### src/rtl/fifo_ptr_pkg.sv
// Shared definitions for the FIFO pointer controller: incrementer speed codes and occupancy helper.
package fifo_ptr_pkg;

    localparam int unsigned SPEED_SLOW   = 0;
    localparam int unsigned SPEED_MEDIUM = 1;
    localparam int unsigned SPEED_FAST   = 2;

    localparam int unsigned USAGE_W = 32;

    // Occupancy of a pointer pair of width aw+1; pointers wider than USAGE_W are not supported.
    function automatic logic [USAGE_W-1:0] usage_calc(input logic [USAGE_W-1:0] wptr,
                                                      input logic [USAGE_W-1:0] rptr,
                                                      input int unsigned        aw);
        logic [USAGE_W-1:0] mask;
        mask = ((aw + 1) >= USAGE_W) ? '1 : ((USAGE_W'(1) << (aw + 1)) - USAGE_W'(1));
        return (wptr - rptr) & mask;
    endfunction

endpackage

### src/rtl/fifo_ptr_ctrl_if.sv
// Producer/consumer handshake plus RAM address and status bundle of the FIFO pointer controller.
interface fifo_ptr_ctrl_if #(
    parameter int unsigned aw = 4
);
    logic          flush_i;
    logic          push_valid_i;
    logic          push_ready_o;
    logic          pop_valid_o;
    logic          pop_ready_i;
    logic          wr_en_o;
    logic [aw-1:0] wr_addr_o;
    logic [aw-1:0] rd_addr_o;
    logic          full_o;
    logic          empty_o;
    logic          afull_o;
    logic [aw:0]   usage_o;

    // FIFO user side: drives requests, observes status
    modport master (
        output flush_i, push_valid_i, pop_ready_i,
        input  push_ready_o, pop_valid_o, wr_en_o, wr_addr_o, rd_addr_o,
               full_o, empty_o, afull_o, usage_o
    );

    // Controller side
    modport slave (
        input  flush_i, push_valid_i, pop_ready_i,
        output push_ready_o, pop_valid_o, wr_en_o, wr_addr_o, rd_addr_o,
               full_o, empty_o, afull_o, usage_o
    );
endinterface

### src/rtl/Inc.sv
// Incrementer with selectable carry structure: ripple, Brent-Kung or Sklansky prefix.
module Inc
    import fifo_ptr_pkg::*;
#(
    parameter int unsigned width = 4,
    parameter int unsigned speed = SPEED_MEDIUM
) (
    input  logic [width-1:0] a_i,
    output logic [width-1:0] z_o
);
    localparam int W = int'(width);

    // Exclusive AND-prefix seed: bit i carries a[i-1], bit 0 is the +1
    function automatic logic [width-1:0] seed(input logic [width-1:0] a);
        logic [width-1:0] p;
        p[0] = 1'b1;
        for (int i = 1; i < W; i++) p[i] = a[i-1];
        return p;
    endfunction

    function automatic logic [width-1:0] carry_serial(input logic [width-1:0] a);
        logic [width-1:0] p;
        p = seed(a);
        for (int i = 1; i < W; i++) p[i] = p[i] & p[i-1];
        return p;
    endfunction

    function automatic logic [width-1:0] carry_bk(input logic [width-1:0] a);
        logic [width-1:0] p;
        int               top;
        p   = seed(a);
        top = 1;
        for (int d = 1; d < W; d = d * 2) begin
            top = d;
            for (int i = 2 * d - 1; i < W; i = i + 2 * d) p[i] = p[i] & p[i-d];
        end
        for (int d = top; d >= 1; d = d / 2) begin
            for (int i = 3 * d - 1; i < W; i = i + 2 * d) p[i] = p[i] & p[i-d];
        end
        return p;
    endfunction

    function automatic logic [width-1:0] carry_sk(input logic [width-1:0] a);
        logic [width-1:0] p;
        p = seed(a);
        for (int d = 1; d < W; d = d * 2) begin
            for (int i = 0; i < W; i++) begin
                if (((i / d) % 2) == 1) p[i] = p[i] & p[(i / d) * d - 1];
            end
        end
        return p;
    endfunction

    logic [width-1:0] carry;

    // Carry network chosen by the speed parameter
    always_comb begin
        carry = '0;
        case (speed)
            SPEED_MEDIUM: carry = carry_bk(a_i);
            SPEED_FAST:   carry = carry_sk(a_i);
            default:      carry = carry_serial(a_i);
        endcase
    end

    assign z_o = a_i ^ carry;

endmodule

### src/rtl/fifo_ptr_reg.sv
// One wrap-bit pointer: incrementer plus enable register with async and sync clear.
module fifo_ptr_reg
    import fifo_ptr_pkg::*;
#(
    parameter int unsigned aw    = 4,
    parameter int unsigned speed = SPEED_MEDIUM
) (
    input  logic        clk_i,
    input  logic        rst_ni,
    input  logic        clr_i,
    input  logic        en_i,
    output logic [aw:0] ptr_o
);
    localparam int unsigned PTR_W = aw + 1;

    logic [PTR_W-1:0] ptr_q;
    logic [PTR_W-1:0] ptr_d;
    logic [PTR_W-1:0] ptr_inc;

    Inc #(.width(PTR_W), .speed(speed)) u_inc (
        .a_i (ptr_q),
        .z_o (ptr_inc)
    );

    // Next pointer: clear wins over advance
    always_comb begin
        ptr_d = ptr_q;
        if (clr_i) begin
            ptr_d = '0;
        end else if (en_i) begin
            ptr_d = ptr_inc;
        end
    end

    // Pointer register
    always_ff @(posedge clk_i or negedge rst_ni) begin
        if (!rst_ni) begin
            ptr_q <= '0;
        end else begin
            ptr_q <= ptr_d;
        end
    end

    assign ptr_o = ptr_q;

endmodule

### src/rtl/fifo_ptr_ctrl.sv
// Read/write pointer controller for a 2**aw-entry FIFO with external storage.
module fifo_ptr_ctrl
    import fifo_ptr_pkg::*;
#(
    parameter int unsigned aw       = 4,
    parameter int unsigned speed    = SPEED_MEDIUM,
    parameter int unsigned afull_th = (2 ** aw) - 1
) (
    input  logic           clk_i,
    input  logic           rst_ni,
    fifo_ptr_ctrl_if.slave bus
);
    localparam int unsigned PTR_W = aw + 1;

    logic [PTR_W-1:0] wptr;
    logic [PTR_W-1:0] rptr;
    logic [PTR_W-1:0] usage;
    logic             full;
    logic             empty;
    logic             push;
    logic             pop;

    fifo_ptr_reg #(.aw(aw), .speed(speed)) u_wr_ptr (
        .clk_i  (clk_i),
        .rst_ni (rst_ni),
        .clr_i  (bus.flush_i),
        .en_i   (push),
        .ptr_o  (wptr)
    );

    fifo_ptr_reg #(.aw(aw), .speed(speed)) u_rd_ptr (
        .clk_i  (clk_i),
        .rst_ni (rst_ni),
        .clr_i  (bus.flush_i),
        .en_i   (pop),
        .ptr_o  (rptr)
    );

    // Flags and occupancy decoded from the registered pointers; handshakes gated by them
    always_comb begin
        empty = (wptr == rptr);
        full  = (wptr[aw] != rptr[aw]) && (wptr[aw-1:0] == rptr[aw-1:0]);
        usage = PTR_W'(usage_calc(USAGE_W'(wptr), USAGE_W'(rptr), aw));
        push  = bus.push_valid_i & ~full;
        pop   = bus.pop_ready_i & ~empty;
    end

    assign bus.push_ready_o = ~full;
    assign bus.pop_valid_o  = ~empty;
    assign bus.wr_en_o      = push & ~bus.flush_i;
    assign bus.wr_addr_o    = wptr[aw-1:0];
    assign bus.rd_addr_o    = rptr[aw-1:0];
    assign bus.full_o       = full;
    assign bus.empty_o      = empty;
    assign bus.afull_o      = (usage >= PTR_W'(afull_th));
    assign bus.usage_o      = usage;

endmodule
### src/flat_wrapper.sv
// flat-port wrapper written by rule: the top's interface ports become plain ports
module fifo_ptr_ctrl_flat import fifo_ptr_pkg::*;
#(
    parameter int unsigned aw       = 4,
    parameter int unsigned speed    = SPEED_MEDIUM,
    parameter int unsigned afull_th = (2 ** aw) - 1
)
  (clk_i, rst_ni, bus_flush_i, bus_push_valid_i, bus_pop_ready_i, bus_push_ready_o, bus_pop_valid_o, bus_wr_en_o, bus_wr_addr_o, bus_rd_addr_o, bus_full_o, bus_empty_o, bus_afull_o, bus_usage_o);
  fifo_ptr_ctrl_if #(.aw(aw)) bus_i ();
  input  logic clk_i;
  input  logic rst_ni;
  input wire logic [$bits(bus_i.flush_i)-1:0] bus_flush_i;
  input wire logic [$bits(bus_i.push_valid_i)-1:0] bus_push_valid_i;
  input wire logic [$bits(bus_i.pop_ready_i)-1:0] bus_pop_ready_i;
  output wire logic [$bits(bus_i.push_ready_o)-1:0] bus_push_ready_o;
  output wire logic [$bits(bus_i.pop_valid_o)-1:0] bus_pop_valid_o;
  output wire logic [$bits(bus_i.wr_en_o)-1:0] bus_wr_en_o;
  output wire logic [$bits(bus_i.wr_addr_o)-1:0] bus_wr_addr_o;
  output wire logic [$bits(bus_i.rd_addr_o)-1:0] bus_rd_addr_o;
  output wire logic [$bits(bus_i.full_o)-1:0] bus_full_o;
  output wire logic [$bits(bus_i.empty_o)-1:0] bus_empty_o;
  output wire logic [$bits(bus_i.afull_o)-1:0] bus_afull_o;
  output wire logic [$bits(bus_i.usage_o)-1:0] bus_usage_o;
  assign bus_i.flush_i = bus_flush_i;
  assign bus_i.push_valid_i = bus_push_valid_i;
  assign bus_i.pop_ready_i = bus_pop_ready_i;
  assign bus_push_ready_o = bus_i.push_ready_o;
  assign bus_pop_valid_o = bus_i.pop_valid_o;
  assign bus_wr_en_o = bus_i.wr_en_o;
  assign bus_wr_addr_o = bus_i.wr_addr_o;
  assign bus_rd_addr_o = bus_i.rd_addr_o;
  assign bus_full_o = bus_i.full_o;
  assign bus_empty_o = bus_i.empty_o;
  assign bus_afull_o = bus_i.afull_o;
  assign bus_usage_o = bus_i.usage_o;
  fifo_ptr_ctrl #(.aw(aw), .speed(speed), .afull_th(afull_th)) u_core (.clk_i(clk_i), .rst_ni(rst_ni), .bus(bus_i));
endmodule
### config.mk
export PLATFORM = ihp-sg13g2
export DESIGN_NAME = fifo_ptr_ctrl_flat
export DESIGN_NICKNAME = d
export VERILOG_FILES = /design/src/rtl/fifo_ptr_pkg.sv /design/src/rtl/fifo_ptr_ctrl_if.sv /design/src/rtl/Inc.sv /design/src/rtl/fifo_ptr_reg.sv /design/src/rtl/fifo_ptr_ctrl.sv /design/src/flat_wrapper.sv
export SDC_FILE = /design/constraint.sdc
export NUM_CORES = 1
export LEC_CHECK = 0
export BUFFER_PORTS_ARGS = -buffer_cell sg13g2_buf_2
export CORE_UTILIZATION = 30
export CTS_BUF_LIST = sg13g2_buf_4 sg13g2_buf_8
export DETAILED_ROUTE_END_ITERATION = 12
export SETUP_SLACK_MARGIN = 0.2
export SLEW_MARGIN = 10
export SYNTH_ARGS = -nofsm -noshare
export SYNTH_HDL_FRONTEND = slang
export SYNTH_SLANG_ARGS = --single-unit
export TNS_END_PERCENT = 50
### constraint.sdc
create_clock -name clk_i -period 1.3 [get_ports clk_i]
set_input_delay 0 -clock clk_i [delete_from_list [all_inputs] [get_ports clk_i]]
set_output_delay 0 -clock clk_i [all_outputs]
set_load 0.05 [all_outputs]
# Word level (Yosys, flattened, before mapping)
# Cells that the tools add are included.
[op_classes] n_reduce_logical=3 n_eq_ne=3 addsub=1 order_cmp=1 n_mux=4 bitwise_logic=16
[op_table] cell="5-bit 2-to-1 mux" n=4
[op_table] cell="1-bit AND" n=11
[op_table] cell="5-bit XOR" n=2
[op_table] cell="5-bit equality test" n=1
[op_table] cell="5-bit by 4-bit greater-or-equal comparator with 1-bit output, second input constant" n=1
[op_table] cell="5-bit subtractor" n=1
[op_table] cell="4-bit equality test" n=1
[op_table] cell="2-bit nonzero test" n=2
[op_table] cell="1-bit inverter" n=3
[op_table] cell="1-bit logical AND" n=1
[op_table] cell="1-bit != test" n=1
[totals] ff_bits=10 input_bits=5

# Longest topological paths before layout
# Gate-level depths: netlist of the first run.
[logic_depth] ltp_word=6 depth_mapped=8

# Hierarchy
# Synthesis of the first run repeated with hierarchy kept, for this count alone.
[unflattened] hier_cells=107 area_unflattened_um2=1453.3
[by_module_without_submodules] module="fifo_ptr_reg" instances=2 area_each_um2=395.5 seq_area_each_um2=244.9 cells_per_inst=21
[by_module_without_submodules] module="fifo_ptr_ctrl" instances=1 area_each_um2=480.8 seq_area_each_um2=0.0 cells_per_inst=49
[by_module_without_submodules] module="Inc" instances=2 area_each_um2=90.7 seq_area_each_um2=0.0 cells_per_inst=8

# Worst setup path before layout of the first run
# Ideal clock, no wire load.
[synth_timing] kind="register to register" startpoint="register u_core.u_wr_ptr.ptr_q[2], in the netlist u_core.u_wr_ptr.ptr_o[2]" endpoint="register u_core.u_wr_ptr.ptr_q[0], in the netlist u_core.u_wr_ptr.ptr_o[0]" required_ps=1176 path_buffers=0 stages_incl_launch_ff=7 period_less_slack_ps=1210 t_arrival_ps=1086 path_slack_ps=90 path_cell_list="dfrbpq_1 > xnor2_1 > and4_2 > nand2_2 > nand2_1 > xor2_1 > nor2_1"
[synth_between] elab_chain_len=5
[synth_lines] element="from (decl)" line_no="fifo_ptr_reg.sv:16" text="logic [PTR_W-1:0] ptr_q;"
[synth_lines] element="from (signal assigned)" line_no="fifo_ptr_reg.sv:40" text="ptr_q <= ptr_d;"
[synth_lines] element="4-bit equality test" line_no="fifo_ptr_ctrl.sv:42" text="full = (wptr[aw] != rptr[aw]) && (wptr[aw-1:0] == rptr[aw-1:0]);"
[synth_lines] element="1-bit logical AND" line_no="fifo_ptr_ctrl.sv:42"
[synth_lines] element="1-bit inverter"
[synth_lines] element="net bus_push_ready_o" line_no="flat_wrapper.sv:15" text="output wire logic [$bits(bus_i.push_ready_o)-1:0] bus_push_ready_o;"
[synth_lines] element="1-bit AND" line_no="fifo_ptr_ctrl.sv:44" text="push = bus.push_valid_i & ~full;"
[synth_lines] element="2-bit nonzero test (no source line)"
# The timed path passes the listed nets, and every way through them passes these cells.
# A chain may end at the register's enable or synchronous reset.

# Worst setup path in the final report of the first run
[layout_timing] startpoint="register u_core.u_rd_ptr.ptr_q[2], in the netlist u_core.u_rd_ptr.ptr_o[2]" endpoint="output bus_afull_o"
[layout_between] elab_chain_len=2
[layout_lines] element="from (decl)" line_no="fifo_ptr_reg.sv:16"
[layout_lines] element="from (signal assigned)" line_no="fifo_ptr_reg.sv:40"
[layout_lines] element="5-bit subtractor" line_no="fifo_ptr_pkg.sv:16" text="return (wptr - rptr) & mask;"
[layout_lines] element="5-bit by 4-bit greater-or-equal comparator with 1-bit output" line_no="fifo_ptr_ctrl.sv:55" text="assign bus.afull_o = (usage >= PTR_W'(afull_th));"
[layout_lines] element="to (decl)" line_no="flat_wrapper.sv:22" text="output wire logic [$bits(bus_i.afull_o)-1:0] bus_afull_o;"
# No other way between the ends.

==> results of run 1 <==
sequential cells by signal (all words and copies together) (netlist names):
| name | count |
|---|---|
| u_core.u_rd_ptr.ptr_o | 5 |
| u_core.u_wr_ptr.ptr_o | 5 |
worst min-delay path by stage:
| stage | endpoint | slack [ns] | cells past startpoint |
|---|---|---|---|
| finish | u_core.u_wr_ptr.ptr_o[2]$_DFFE_PN0P_ | 0.05 | 1 |
| global route | u_core.u_wr_ptr.ptr_o[2]$_DFFE_PN0P_ | 0.05 | 1 |
| CTS | u_core.u_wr_ptr.ptr_o[2]$_DFFE_PN0P_ | 0.05 | 1 |
| detailed placement | u_core.u_wr_ptr.ptr_o[3]$_DFFE_PN0P_ | 0.15 | 2 |
| global placement | u_core.u_rd_ptr.ptr_o[3]$_DFFE_PN0P_ | 0.15 | 2 |
| floorplan | u_core.u_wr_ptr.ptr_o[3]$_DFFE_PN0P_ | 0.06 | 1 |
metal layers:
layer,share of wire,global-route usage,routed length [um]
Metal2,0.55,0.101,1440
Metal3,0.43,0.0572,1140
Metal4,0.019,0,51
Metal5,0,0,0
stage by stage:
step,hold WS [ns],setup slack (ns)
floorplan,0.0559,0.151
finish,0.0472,0.0852
CTS,0.0471,0.0516
global route,0.0498,-0.0113
global placement,0.151,0.128
detailed placement,0.147,0.0848
cells by family after synthesis:
logic type,count (synthesis),synth area share
AO/OA/AOI/OAI,11,0.0880
XOR/XNOR,20,0.213
buffers and inverters,17,0.0893
flip-flops,10,0.360
multiplexers,1,0.0133
AND/OR/NAND/NOR,38,0.236
cell type report:
cell class	instances	area share
clock inverters	1	0.00313
multi-input cells	70	0.434
repair buffers	39	0.233
flip-flops and latches	10	0.286
clock buffers	3	0.0251
inverters	6	0.0188
worst register-to-register path, stage by stage (launching register included):
cell and delay, ns:
dfrbpq_2 0.19, xnor2_1 0.10, buf_1 0.13, and4_2 0.24
a21oi_2 0.11, buf_1 0.10, nand3_1 0.05, xnor2_1 0.09
nor2_1 0.04
synthesized netlist by cell type (all sizes together):
library cell / number
a21o: 1
a21oi: 5
a221oi: 1
and2: 2
and4: 1
buf: 11
dfrbpq: 10
inv: 6
mux2: 1
nand2: 5
nand2b: 5
nand3: 6
nand4: 1
nor2: 15
nor2b: 3
o21ai: 4
xnor2: 12
xor2: 8
power groups by stage:
| stage | sequential (W) | combinational, W | clock [W] |
|---|---|---|---|
| 3_3_place_gp | 0.000460 | 0.000448 | 0 |
| 2_1_floorplan | 0.000457 | 0.000350 | 0 |
| 4_1_cts | 0.000454 | 0.000495 | 0.000158 |
| 6_report | 0.000454 | 0.000518 | 0.000154 |
| 3_5_place_dp | 0.000460 | 0.000451 | 0 |
| 5_1_grt | 0.000456 | 0.000556 | 0.000168 |
what timing repair did:
action                     4_1_cts  5_1_grt
pin swaps                        7        5
setup buffers                    6        2
hold buffers                     1        0
setup endpoints to repair       16       18
resized for setup                6        6
hold endpoints to repair         4        0
==> impl_metrics.yaml, run 1 <==
outcome:
  run_status: "completed"
setup_path:
  crit_end: "bus_afull_o"
  r2r_setup_slack_ns: 0.15
  worstSetupEndpointType: "output port"
  critPathTopFamily: "compound AO/OA/AOI/OAI gates"
  worst-path-stages: 7
  r2r_cells: 8
  required_ns: 1.30
  rr_startpoint: "u_core.u_rd_ptr.ptr_o[2]$_DFFE_PN0P_"
  cp_num_buf_inv: 1
  criticalPathCategory: "register to output port"
  critPathLaunch: "u_core.u_rd_ptr.ptr_o[2]$_DFFE_PN0P_"
  r2r_end: "u_core.u_rd_ptr.ptr_o[3]$_DFFE_PN0P_"
  startpoint_type: "register"
  path_max_fanout: 3
  path_cells: "xnor2_1 > mux2_1 > o21ai_1 > nand2_1 > a221oi_1 > a21o_1 > buf_8"
  crit_path_max_incr_delay_ns: 0.19
  crit_arrival_ns: 1.21
  cpMaxStageDelayCell: "dfrbpq_2"
synth:
  yosysTopAreaCell: "dfrbpq_1"
  synth_area_leaders: "dfrbpq_1 (36%), xnor2_1 (13%), xor2_1 (8.5%), nor2_1 (8.0%), buf_1 (4.8%)"
  syn_avg_cell_area_um2: 14.0
  yosys.area.top_type_share: 0.360
  synth_cell_types: 22
  synth_warnings: 1
  syn_inst: 97
  ys_ff_latch: 10
  synth_nets: 102
  ys_seq_area_frac: 0.360
  synth_area_um2: 1360
grt:
  grt_pass1_vias: 716
  grt_pass1_wl_um: 4480
  grt_max_degree: 9
  grt_overflow: 0
  grt.total_usage: 0.0381
  antenna_found_initial: 0
timing:
  setup_viol: 0
  rsz0062_at_grt: "true"
  period_needed_ns: 1.21
  hold_violations: 0
  clock_skew_ns: 0.00224
  fin_setup_tns_ns: 0
  drv_fanout: 0
  tightest_slew_ns: 0.234
  clock.fmax_mhz: 823
  slew_violations: 0
  finalCritPeriodShare: 0.934
  slew_headroom: 0.907
routing:
  via_per_inst: 5.33
  drt-total-wl_um: 2630
  drt_first_pass_iters: 4
  drtAntennaViolNets: 0
  wl_per_cell_um: 20.4
  drc: 0
  drt_iter0_markers: 42
  num_vias: 688
floorplan:
  rows: 17
  nWellTaps: 0
  initial_core_util: 0.317
  die_area_um2: 10500
  die_height_um: 102
  ios: 24
  die-width_um: 102
  core_area_um2: 4290
run:
  cap_violations: 0
finish:
  layout.area.seq_um2: 497
  finish.instance_area_um2: 1740
  final_cell_mix: "buf_2 (19), nor2_1 (15), xnor2_1 (12), buf_1 (12), xor2_1 (8)"
  area.growth.synth_to_final_pct: 27.6
  drive_above_1_share: 0.295
  final_util: 0.405
  insertedDiodeCount: 0
  layout_commonest_cell: "buf_2"
  multi_input_area_um2: 753
  final_nets: 135
  fillerInstances: 274
  fin_cells: 129
placement:
  port_buffers: 23
  dpl.hpwl_um: 2110
  gp_congestion: 0.484
  place_area_um2: 1540
  dp.cells: 116
pwr:
  p_leak_nw: 169
  swShare: 0.353
  p_int_w: 0.000729
  power_w: 0.00113
  sequentialPowerShare: 0.403
  p_per_area_nw_per_um2: 649
  clkPwrFrac: 0.136
  ir_drop_v: 0.00499
  power_frac_comb: 0.460
  power.switching_w: 0.000397
clock_tree:
  numCtsBuffers: 3
  clkSlewWorstSetupHoldPaths_ns: 0.04
  insertion_delay_ns: 0.17
  clock_path_buffers: 2
  cts_tree: "done"
  htree_levels: 1
  cts-root-buf: "buf_4"
  cts.sinks: 10
min_path:
  hold_path.class: "primary input to asynchronous set/reset pin"
No activity file was read; power rests on OpenSTA's default activity.
==> inputs of run 2 (changes only) <==
- CAP_MARGIN: unset -> 20
- REMOVE_ABC_BUFFERS: unset -> 1
- SLEW_MARGIN: 10 -> 20
==> run 2 against run 1 <==
Compared with the run above: non-clock buffer count grew 2; highest routed layer unchanged; register-to-register slack is essentially flat; critical path type unchanged; die area is the same; critical endpoint unchanged.
==> impl_metrics.yaml, run 2 (synthesis gave the netlist of run 1 again) <==
finish:
  layout_commonest_cell: "buf_2"
  insertedDiodeCount: 0
  drive_above_1_share: 0.292
  fillerInstances: 275
  fin_cells: 130
  area.growth.synth_to_final_pct: 28.9
  finish.instance_area_um2: 1750
  final_nets: 137
  final_cell_mix: "buf_2 (19), nor2_1 (14), buf_1 (14), xnor2_1 (12), xor2_1 (8)"
  final_util: 0.409
timing:
  clock_skew_ns: 0.00316
  setup_viol: 0
  slew_violations: 0
  fin_ws_ns: 0.0194
  period_needed_ns: 1.28
  tightest_slew_ns: 0.259
  slew_headroom: 0.897
  clock.fmax_mhz: 781
  drv_fanout: 0
  whs_ns: 0.0592
  finalCritPeriodShare: 0.985
  rsz0062_at_grt: "true"
  hold_violations: 0
grt:
  grt_pass1_wl_um: 4340
  grt_pass1_vias: 722
  grt_overflow: 0
  grt.total_usage: 0.0369
  grt_max_degree: 9
  antenna_found_initial: 0
clock_tree:
  htree_levels: 1
  numCtsBuffers: 3
  cts_tree: "done"
  clkSlewWorstSetupHoldPaths_ns: 0.04
  cts.sinks: 10
  clock_path_buffers: 2
  cts-root-buf: "buf_4"
  insertion_delay_ns: 0.16
run:
  cap_violations: 0
routing:
  drt_first_pass_iters: 3
  drtAntennaViolNets: 0
  via_per_inst: 5.27
  drc: 0
  drt-total-wl_um: 2650
  num_vias: 685
  wl_per_cell_um: 20.4
  drt_iter0_markers: 32
setup_path:
  r2r_cells: 7
  crit_arrival_ns: 1.28
  rr_startpoint: "u_core.u_wr_ptr.ptr_o[2]$_DFFE_PN0P_"
  r2r_end: "u_core.u_rd_ptr.ptr_o[0]$_DFFE_PN0P_"
  worstSetupEndpointType: "output port"
  r2r_setup_slack_ns: 0.16
  required_ns: 1.30
  path_max_fanout: 3
  startpoint_type: "register"
  criticalPathCategory: "register to output port"
outcome:
  run_status: "completed"
pwr:
  p_leak_nw: 167
  p_per_area_nw_per_um2: 641
  ir_drop_v: 0.00368
floorplan:
  die-width_um: 102
  die_height_um: 102
  rows: 17
  nWellTaps: 0
  die_area_um2: 10500
  core_area_um2: 4290
  initial_core_util: 0.317
  ios: 24
placement:
  dpl.hpwl_um: 2190
  dp.cells: 119
  gp_congestion: 0.516
  dp_slack_ns: 0.0487
  port_buffers: 23
  place_area_um2: 1550
min_path:
  hold_path.class: "primary input to asynchronous set/reset pin"
run 2: layout make-up:
type	count	area, um2	share of cell area
multi-input cells	70	753	0.429
clock buffers	3	43.5	0.0248
inverters	6	32.7	0.0186
repair buffers	41	428	0.244
flip-flops and latches	10	497	0.283
run 2: report_power, final:
part / switching (W) / internal, W
logic: 0.000323 / 0.000204
clock network: 0.0000597 / 0.0000844
registers: 0.0000127 / 0.000441
run 2: through the flow:
| stage | setup TNS, ns | total power (W) |
|---|---|---|
| finish | 0 | 0.00113 |
| global route | -0.0440 | 0.00118 |
| CTS | 0 | 0.00111 |
| detailed placement | 0 | 0.000916 |
| global placement | 0 | 0.000908 |
| floorplan | -0.428 | 0.000782 |
run 2: worst max path at each step:
stage	startpoint	to	slack, ns	depth (start not counted)
2_1_floorplan	u_core.u_wr_ptr.ptr_o[1]$_DFFE_PN0P_	bus_usage_o[4]	-0.12	6
3_3_place_gp	u_core.u_rd_ptr.ptr_o[2]$_DFFE_PN0P_	u_core.u_rd_ptr.ptr_o[4]$_DFFE_PN0P_	0.11	7
3_5_place_dp	u_core.u_wr_ptr.ptr_o[1]$_DFFE_PN0P_	bus_afull_o	0.05	7
4_1_cts	u_core.u_rd_ptr.ptr_o[2]$_DFFE_PN0P_	bus_afull_o	0.03	7
5_1_grt	u_core.u_wr_ptr.ptr_o[2]$_DFFE_PN0P_	bus_afull_o	-0.04	7
6_report	u_core.u_wr_ptr.ptr_o[2]$_DFFE_PN0P_	bus_afull_o	0.02	7
run 2: timing repair:
item                       CTS  global route
hold endpoints to repair     3             0
setup endpoints to repair   17            18
resized for setup            8            10
setup buffers                7             0
hold buffers                 1             0
pin swaps                    8             4
run 2: critical path: stages (launching register included):
cell,delay [ns]
dfrbpq_2,0.19
xnor2_1,0.11
mux2_1,0.18
o21ai_1,0.15
nand2_1,0.12
a221oi_1,0.14
a21o_1,0.12
buf_8,0.09
run 2: per-layer routing:
| metal | global-route usage | routed length (um) |
|---|---|---|
| Metal5 | 0 | 0 |
| Metal4 | 0 | 19 |
| Metal3 | 0.0596 | 1180 |
| Metal2 | 0.0923 | 1440 |
